## config.mk

```make
export PLATFORM = ihp-sg13g2
export DESIGN_NAME = rs_syndrome_calc
export DESIGN_NICKNAME = d
export VERILOG_FILES = /design/src/rtl/rs_pkg.sv /design/src/rtl/rs_syndrome_cell.sv /design/src/rtl/rs_syndrome_calc.sv
export SDC_FILE = /design/constraint.sdc
export NUM_CORES = 1
export LEC_CHECK = 0
export BUFFER_PORTS_ARGS = -buffer_cell sg13g2_buf_2
export CORE_MARGIN = 18
export CORE_UTILIZATION = 55
export CTS_CLUSTER_SIZE = 7
export DETAILED_ROUTE_END_ITERATION = 8
export PLACE_DENSITY = 0.79
export SLEW_MARGIN = 0
export SYNTH_ARGS = -nofsm -noshare
export SYNTH_HDL_FRONTEND = slang
export SYNTH_HIERARCHICAL = 1
export SYNTH_SLANG_ARGS = --single-unit
```

## constraint.sdc

```tcl
create_clock -name clk -period 2.4 [get_ports clk]
set_input_delay 0.48 -clock clk [delete_from_list [all_inputs] [get_ports clk]]
set_output_delay 0.48 -clock clk [all_outputs]
set_load 0.02 [all_outputs]
```

## src/rtl/rs_pkg.sv

```systemverilog
// rs_pkg: shared RS(255,239) field constants and GF(2^8) arithmetic
package rs_pkg;
    localparam int RS_N = 255;
    localparam int RS_K = 239;
    localparam int RS_NSYM = RS_N - RS_K;
    localparam logic [8:0] GF_PRIM_POLY = 9'h11D;
    localparam logic [7:0] ALPHA_POW [0:RS_NSYM-1] = '{
        8'h01, 8'h02, 8'h04, 8'h08, 8'h10, 8'h20, 8'h40, 8'h80,
        8'h1D, 8'h3A, 8'h74, 8'hE8, 8'hCD, 8'h87, 8'h13, 8'h26
    };
    function automatic logic [7:0] gf_mul(input logic [7:0] a, input logic [7:0] b);
        logic [7:0] p;
        logic [7:0] x;
        p = '0;
        x = a;
        for (int i = 0; i < 8; i++) begin
            p = b[i] ? p ^ x : p;
            x = x[7] ? {x[6:0], 1'b0} ^ GF_PRIM_POLY[7:0] : {x[6:0], 1'b0};
        end
        return p;
    endfunction
endpackage

```

## src/rtl/rs_syndrome_cell.sv

```systemverilog
// rs_syndrome_cell: one Horner accumulator evaluating r(alpha^J)
module rs_syndrome_cell
    import rs_pkg::*;
#(
    parameter int J = 0
) (
    input  logic       clk,
    input  logic       rst_n,
    input  logic       en_i,
    input  logic       first_i,
    input  logic [7:0] sym_i,
    output logic [7:0] acc_d_o
);
    logic [7:0] acc_q;
    logic [7:0] acc_d;
    // first symbol of a codeword loads directly; later ones do acc*alpha^J + r
    always_comb acc_d = first_i ? sym_i : gf_mul(acc_q, ALPHA_POW[J]) ^ sym_i;
    // accumulator advances only on accepted symbols
    always_ff @(posedge clk or negedge rst_n) begin
        if (!rst_n) acc_q <= '0;
        else if (en_i) acc_q <= acc_d;
    end
    assign acc_d_o = acc_d;
endmodule

```

## src/rtl/rs_syndrome_calc.sv

```systemverilog
// rs_syndrome_calc: streaming RS(255,239) syndrome calculator
module rs_syndrome_calc
    import rs_pkg::*;
#(
    parameter int N    = RS_N,
    parameter int K    = RS_K,
    parameter int NSYM = N - K
) (
    input  logic              clk,
    input  logic              rst_n,
    input  logic [7:0]        data_in,
    input  logic              data_valid,
    output logic [8*NSYM-1:0] syndrome,
    output logic              syn_valid,
    output logic              err_flag,
    output logic [7:0]        sym_cnt
);
    logic [7:0]        sym_cnt_q;
    logic [7:0]        sym_cnt_d;
    logic              first;
    logic              last;
    logic [8*NSYM-1:0] acc_d_all;
    logic [8*NSYM-1:0] syndrome_q;
    logic              syn_valid_q;
    logic              err_flag_q;
    // framing is purely count based: index 0 loads, index N-1 completes
    always_comb begin
        first     = sym_cnt_q == '0;
        last      = data_valid && sym_cnt_q == 8'(N - 1);
        sym_cnt_d = !data_valid ? sym_cnt_q : (sym_cnt_q == 8'(N - 1) ? '0 : sym_cnt_q + 8'd1);
    end
    for (genvar j = 0; j < NSYM; j++) begin : g_cell
        rs_syndrome_cell #(.J(j)) u_cell (
            .clk    (clk),
            .rst_n  (rst_n),
            .en_i   (data_valid),
            .first_i(first),
            .sym_i  (data_in),
            .acc_d_o(acc_d_all[8*j +: 8])
        );
    end
    // symbol counter
    always_ff @(posedge clk or negedge rst_n) begin
        if (!rst_n) sym_cnt_q <= '0;
        else sym_cnt_q <= sym_cnt_d;
    end
    // capture final accumulator values when the last symbol is accepted
    always_ff @(posedge clk or negedge rst_n) begin
        if (!rst_n) begin
            syndrome_q  <= '0;
            syn_valid_q <= 1'b0;
            err_flag_q  <= 1'b0;
        end else begin
            syn_valid_q <= last;
            if (last) begin
                syndrome_q <= acc_d_all;
                err_flag_q <= |acc_d_all;
            end
        end
    end
    assign syndrome  = syndrome_q;
    assign syn_valid = syn_valid_q;
    assign err_flag  = err_flag_q;
    assign sym_cnt   = sym_cnt_q;
endmodule
```

==> results.yml, run 1 <==
sta:
  fin_skew_ps: 16.3
  finalHoldViolCount: 0
  fin_crit_ps: 2260
  fmaxAchievable_mhz: 442
  worst_pin_slew_ps: 380
  setup_viol: 0
  slew_violations: 0
  relSlewSlack: 0.849
  drv_fanout: 0
  post-route-period-util: 0.942
placed_design:
  place_area_um2: 33100
  gp_congestion: 0.515
  dp_hpwl_um: 51500
  port_buffers: 148
  dpl.cell_count: 2058
detailed_routing:
  postRouteWirelength_um: 65800
  drt-initial-drc-count: 1017
  wl_per_cell_um: 31.1
  avgViaCountPerCell: 6.65
  num_vias: 14100
  drc: 0
  antenna_left: 0
  dr.pass1.iters: 5
critical_path:
  crit_family: "simple AND/OR/NAND/NOR gates"
  path_cells: "nor4_1 -> and2_2 -> buf_8 -> buf_8 -> buf_8 -> buf_2 -> nand2b_1 -> xnor2_1 -> nor4_1 -> nand4_1 -> nor4_2 -> a21oi_1 -> a21o_1"
  cpMaxStageDelayCell: "nor4_1"
  rrSetupSlack_ps: 140
  start_kind: "flip-flop"
  critPathCaptureType: "flip-flop"
  cpPeakStageDelay_ps: 350
  cp.required_ps: 2580
  worstPathMaxFanout: 8
  arrival_ps: 2450
  crit_type: "reg2reg"
  critPathBufInv: 4
  crit_top_cell: "buf_8"
worst_hold_path:
  hp-class: "reg2reg"
outcome:
  outcome: "finished, final reports clean"
synth:
  ys_seq_area_frac: 0.419
  synth_cell_types: 39
  synth_xor_area_frac: 0.153
  synth_comb_area_leader: "simple AND/OR/NAND/NOR gates"
  syn-mean-instance-area_um2: 18.0
  synth_compound_area_frac: 0.0418
  syn_nets: 1741
  synthSimpleGateAreaFrac: 0.186
  synthesis.area_um2: 31100
  netlist_instances: 1730
  ys_seq_elements: 266
  synth_warnings: 19
  synthMuxAreaShare: 0.140
floorplan:
  pin_count: 149
  std_cell_rows: 62
  taps: 0
  dieArea_um2: 75000
  die_width_um: 274
  initial_core_util: 0.559
  core_um2: 55700
  die-height_um: 274
global_routing:
  grt_overflow: 0
  grt_pass1_wl_um: 100000
  antenna_found_initial: 0
  grt_pass1_vias: 13900
  track_usage: 0.111
  grt_max_degree: 9
clock_tree:
  cts_root_buf: "buf_8"
  cts_buffer_depth: 3
  tritoncts: "built"
  insertion_delay_ps: 310
  cts-buffers-inserted: 47
  ctsHoldBuffers: 0
  h-tree-depth: 3
  clkTransAtPathRegs_ps: 20
  cts_sinks: 266
finish:
  layout.cells.non_filler: 2117
  final_cell_mix: "dfrbpq_1 (266), buf_1 (230), mux2_1 (225)"
  drive_gt1_frac: 0.143
  fillerInstances: 2679
  multi_input_area_um2: 16400
  nNetsFinal: 2128
  stdcell_area_um2: 35400
  fin_util: 0.636
  seqCellArea_um2: 13000
  area_growth_pct: 13.8
  final_common_cell: "dfrbpq_1"
  diodes: 0
power_and_ir_drop:
  power_frac_comb: 0.469
  p_sw_uw: 8280
  ir_worst_vdd_mv: 19.9
  p_leak_uw: 1.53
  switching_share: 0.350
  pwr-share-seq: 0.360
  power_density_nw_per_um2: 669
  p_int_uw: 15400
  p_clk_frac: 0.171
run:
  cap_violations: 0
## metrics by stage
| stage | setup TNS (ps) | worst slack, ps | hold WS (ps) | power, uW |
|---|---|---|---|---|
| global route | -23.2 | -23.2 | 303 | 24900 |
| CTS | 0 | 20.9 | 288 | 23300 |
| floorplan | 0 | 218 | 265 | 16900 |
| finish | 0 | 139 | 291 | 23700 |
| detailed placement | -23.5 | -23.5 | 278 | 19200 |
| global placement | -14.7 | -14.7 | 274 | 18800 |
## per-layer routing
metal | global-route usage | vias up | routed length (um)
Metal5 | 0 | - | 14
Metal4 | 0.00306 | 4 | 2740
Metal2 | 0.279 | 6630 | 34200
Metal1 | - | 6961 | -
Metal3 | 0.174 | 483 | 28800
## state kept, by name (all words and copies together) (netlist names)
signal and flops:
syndrome 128, err_flag 1, g_cell.u_cell/acc_q 128, syn_valid 1, sym_cnt 8
## worst register-to-register path: cells and delay by family, from the launching register on
family | cells | stage delay (ps)
xor gates and xnor gates | 1 | 120
buffers and inverters | 4 | 390
and+or+nand+nor | 6 | 1220
DFF | 1 | 210
AOI/OAI and AO/OA | 2 | 200
## synth_stat cells
cell type	count	share of area
or4_1	10	0.0047
buf_1	29	0.0068
nand4_1	53	0.019
mux2_1	225	0.13
o21ai_1	44	0.013
or3_2	1	0.00047
xor2_1	115	0.054
xnor2_1	212	0.099
or2_1	8	0.0023
nand2_1	90	0.021
nand3_1	76	0.022
a21o_1	14	0.0057
nor4_2	2	0.0014
and4_1	4	0.0019
nor2_1	131	0.031
or2_2	1	0.00035
or4_2	3	0.0016
nor4_1	47	0.016
buf_16	13	0.019
inv_2	3	0.00070
a22oi_1	27	0.0094
and2_1	27	0.0079
a221oi_1	11	0.0051
inv_1	53	0.0093
dfrbpq_1	266	0.42
nor3_1	26	0.0076
nor2b_1	41	0.012
nand3b_1	26	0.011
or3_1	3	0.0012
and3_1	4	0.0016
nor2b_2	9	0.0037
and4_2	1	0.00052
buf_2	8	0.0023
buf_8	18	0.014
nor3_2	3	0.0016
buf_4	19	0.0089
mux2_2	14	0.0090
nand2b_1	63	0.018
a21oi_1	30	0.0087
## area by class of cell
cell class,instances,share of cell area
multi-input combinational,1321,0.464
inverter,56,0.00876
timing repair buffer,425,0.102
clock buffer,49,0.0572
sequential,266,0.368
## power groups by stage
| stage | Clock, uW | Combinational (uW) | Sequential, uW |
|---|---|---|---|
| 3_5_place_dp | 0 | 10600 | 8540 |
| 2_1_floorplan | 0 | 8600 | 8270 |
| 5_1_grt | 4240 | 12000 | 8620 |
| 3_3_place_gp | 0 | 10300 | 8500 |
| 4_1_cts | 4070 | 10800 | 8500 |
| 6_report | 4060 | 11100 | 8520 |
## logic make-up (layout without fill, tap and decap cells)
family          count (synthesis)  in the layout
xor+xnor                      327            327
compound gates                126            126
flops                         266            266
simple gates                  629            629
mux                           239            239
buf+inv                       143            530
## final timing paths
| check | depth (start not counted) | start | to |
|---|---|---|---|
| max | 13 | sym_cnt[5]$_DFFE_PN0P_ | err_flag$_DFFE_PN0P_ |
| max reg2reg | 13 | sym_cnt[5]$_DFFE_PN0P_ | err_flag$_DFFE_PN0P_ |
| max in group asynchronous | 4 | rst_n | syndrome[127]$_DFFE_PN0P_ |
| min in group asynchronous | 1 | rst_n | syndrome[64]$_DFFE_PN0P_ |
| min reg2reg | 2 | g_cell[0].u_cell/acc_q[0]$_DFFE_PN0P_ | g_cell[0].u_cell/acc_q[0]$_DFFE_PN0P_ |
| min | 2 | g_cell[0].u_cell/acc_q[0]$_DFFE_PN0P_ | g_cell[0].u_cell/acc_q[0]$_DFFE_PN0P_ |
## timing repair
item	in CTS	in global routing
setup buffers	0	10
pin swaps	1	12
setup endpoints to repair	1	1
gates resized for setup	3	23
gates cloned	0	0
Power figures use the tool's default switching activity.
==> inputs of run 2 (changes only) <==
Settings changed: CORE_UTILIZATION 55 to 50, CTS_BUF_LIST from default to sg13g2_buf_4 sg13g2_buf_8, PLACE_DENSITY 0.79 to 0.72.
==> results.yml, run 2 (synthesis results as in run 1) <==
run:
  cap_violations: 0
outcome:
  outcome: "finished, final reports clean"
global_routing:
  grt_pass1_vias: 14300
  grt_pass1_wl_um: 102000
  grt_overflow: 0
  grt_max_degree: 9
  track_usage: 0.106
  antenna_found_initial: 0
detailed_routing:
  antenna_left: 0
  dr.pass1.iters: 5
  postRouteWirelength_um: 67000
  drc: 0
  wl_metal4_um: 2390
  wl_per_cell_um: 31.5
  avgViaCountPerCell: 6.55
  drt-initial-drc-count: 908
  wl_metal2_um: 33800
  wl_metal3_um: 30800
  num_vias: 13900
floorplan:
  std_cell_rows: 65
  die_width_um: 285
  dieArea_um2: 81500
  initial_core_util: 0.508
  die-height_um: 285
  core_um2: 61200
  pin_count: 149
  taps: 0
sta:
  post-route-period-util: 0.945
  fin_skew_ps: 16.4
  finalHoldViolCount: 0
  setup_viol: 0
  slew_violations: 0
  relSlewSlack: 0.864
  setup_slack_ps: 131
  fmaxAchievable_mhz: 441
  fin_crit_ps: 2270
  worst_pin_slew_ps: 340
  drv_fanout: 0
power_and_ir_drop:
  power_density_nw_per_um2: 646
  p_leak_uw: 1.88
  ir_worst_vdd_mv: 9.39
  power.total_uw: 22400
critical_path:
  start_kind: "flip-flop"
  path_cells: "nor4_2 -> and2_2 -> buf_8 -> buf_8 -> buf_8 -> buf_1 -> nor2b_2 -> mux2_1 -> xor2_1 -> nor4_2 -> nand4_1 -> nor4_1 -> a21oi_1 -> a21o_1"
  crit_top_cell: "buf_8"
  cpMaxStageDelayCell: "nand4_1"
  rrSetupSlack_ps: 130
  crit_type: "reg2reg"
  arrival_ps: 2450
  r2r_end: "err_flag$_DFFE_PN0P_"
  critPathCaptureType: "flip-flop"
  rr_worst_depth: 14
  crit_family: "simple AND/OR/NAND/NOR gates"
  critPathBufInv: 4
  cpPeakStageDelay_ps: 290
  rr_startpoint: "sym_cnt[5]$_DFFE_PN0P_"
  worstPathMaxFanout: 7
  cp.required_ps: 2580
finish:
  fin_util: 0.566
  area_growth_pct: 11.4
  diodes: 0
  final_cell_mix: "dfrbpq_1 (266), buf_1 (227), mux2_1 (225)"
  final_common_cell: "dfrbpq_1"
  nNetsFinal: 2136
  drive_gt1_frac: 0.146
clock_tree:
  cts-buffers-inserted: 47
  tritoncts: "built"
  cts_sinks: 266
  clkTransAtPathRegs_ps: 30
  ctsHoldBuffers: 0
  insertion_delay_ps: 290
  cts_buffer_depth: 3
  cts_root_buf: "buf_8"
  h-tree-depth: 3
worst_hold_path:
  hp-class: "reg2reg"
  hp-start: "g_cell[0].u_cell/acc_q[3]$_DFFE_PN0P_"
  hold_path_depth: 2
  hold-path-endpoint: "g_cell[0].u_cell/acc_q[3]$_DFFE_PN0P_"
placed_design:
  dp_hpwl_um: 52600
  dpl_worst_slack_ps: -149
  gp_congestion: 0.495
  port_buffers: 148
run 2: report_power, final:
group,switching (uW),total [uW],internal (uW)
Combinational,6010,11100,5130
Clock,1200,2700,1500
Sequential,921,8540,7610
Total,8130,22400,14200
run 2: repair_timing:
action / in CTS / in global routing
cloned: 0 / 0
setup buffers: 2 / 4
resized for setup: 3 / 25
endpoints found under the setup margin: 1 / 1
pin swaps: 1 / 11
run 2: area by class of cell:
| type | instances | area (um2) |
|---|---|---|
| Fill cell | 3246 | 26600 |
| Clock buffer | 49 | 1160 |
| Timing Repair Buffer | 433 | 3760 |
| Sequential cell | 266 | 13000 |
| Multi-Input combinational cell | 1321 | 16400 |
| Inverter | 56 | 310 |
run 2: worst max path at each step:
stage / startpoint / to / slack (ps) / cells after the start
after global routing: sym_cnt[5]$_DFFE_PN0P_ / err_flag$_DFFE_PN0P_ / -3 / 14
after detailed placement: sym_cnt[5]$_DFFE_PN0P_ / err_flag$_DFFE_PN0P_ / -150 / 14
after floorplan: sym_cnt[0]$_DFFE_PN0P_ / err_flag$_DFFE_PN0P_ / 220 / 12
final: sym_cnt[5]$_DFFE_PN0P_ / err_flag$_DFFE_PN0P_ / 130 / 14
after global placement: sym_cnt[5]$_DFFE_PN0P_ / err_flag$_DFFE_PN0P_ / -140 / 14
after CTS: sym_cnt[5]$_DFFE_PN0P_ / err_flag$_DFFE_PN0P_ / 2 / 14
run 2: routing by layer:
layer | part of all wire | vias to the layer above | GRT usage
Metal5 | 0.00015 | - | 0
Metal2 | 0.50 | 6576 | 0.252
Metal4 | 0.036 | 3 | 0.00417
Metal1 | - | 6983 | -
Metal3 | 0.46 | 361 | 0.175
run 2: worst min-delay path, delay by kind of cell, from the launching register on:
family,cells,cell delay [ps]
AOI/OAI and AO/OA,2,80
DFF,1,180
run 2: per-stage QoR:
stage	hold WS (ps)	TNS [ps]	instances	cell area (um2)
floorplan	265	0	1730	31100
global placement	276	-141	2071	33200
detailed placement	283	-149	2071	33200
CTS	292	0	2122	34400
global route	309	-3.18	2125	34700
finish	289	0	2125	34700
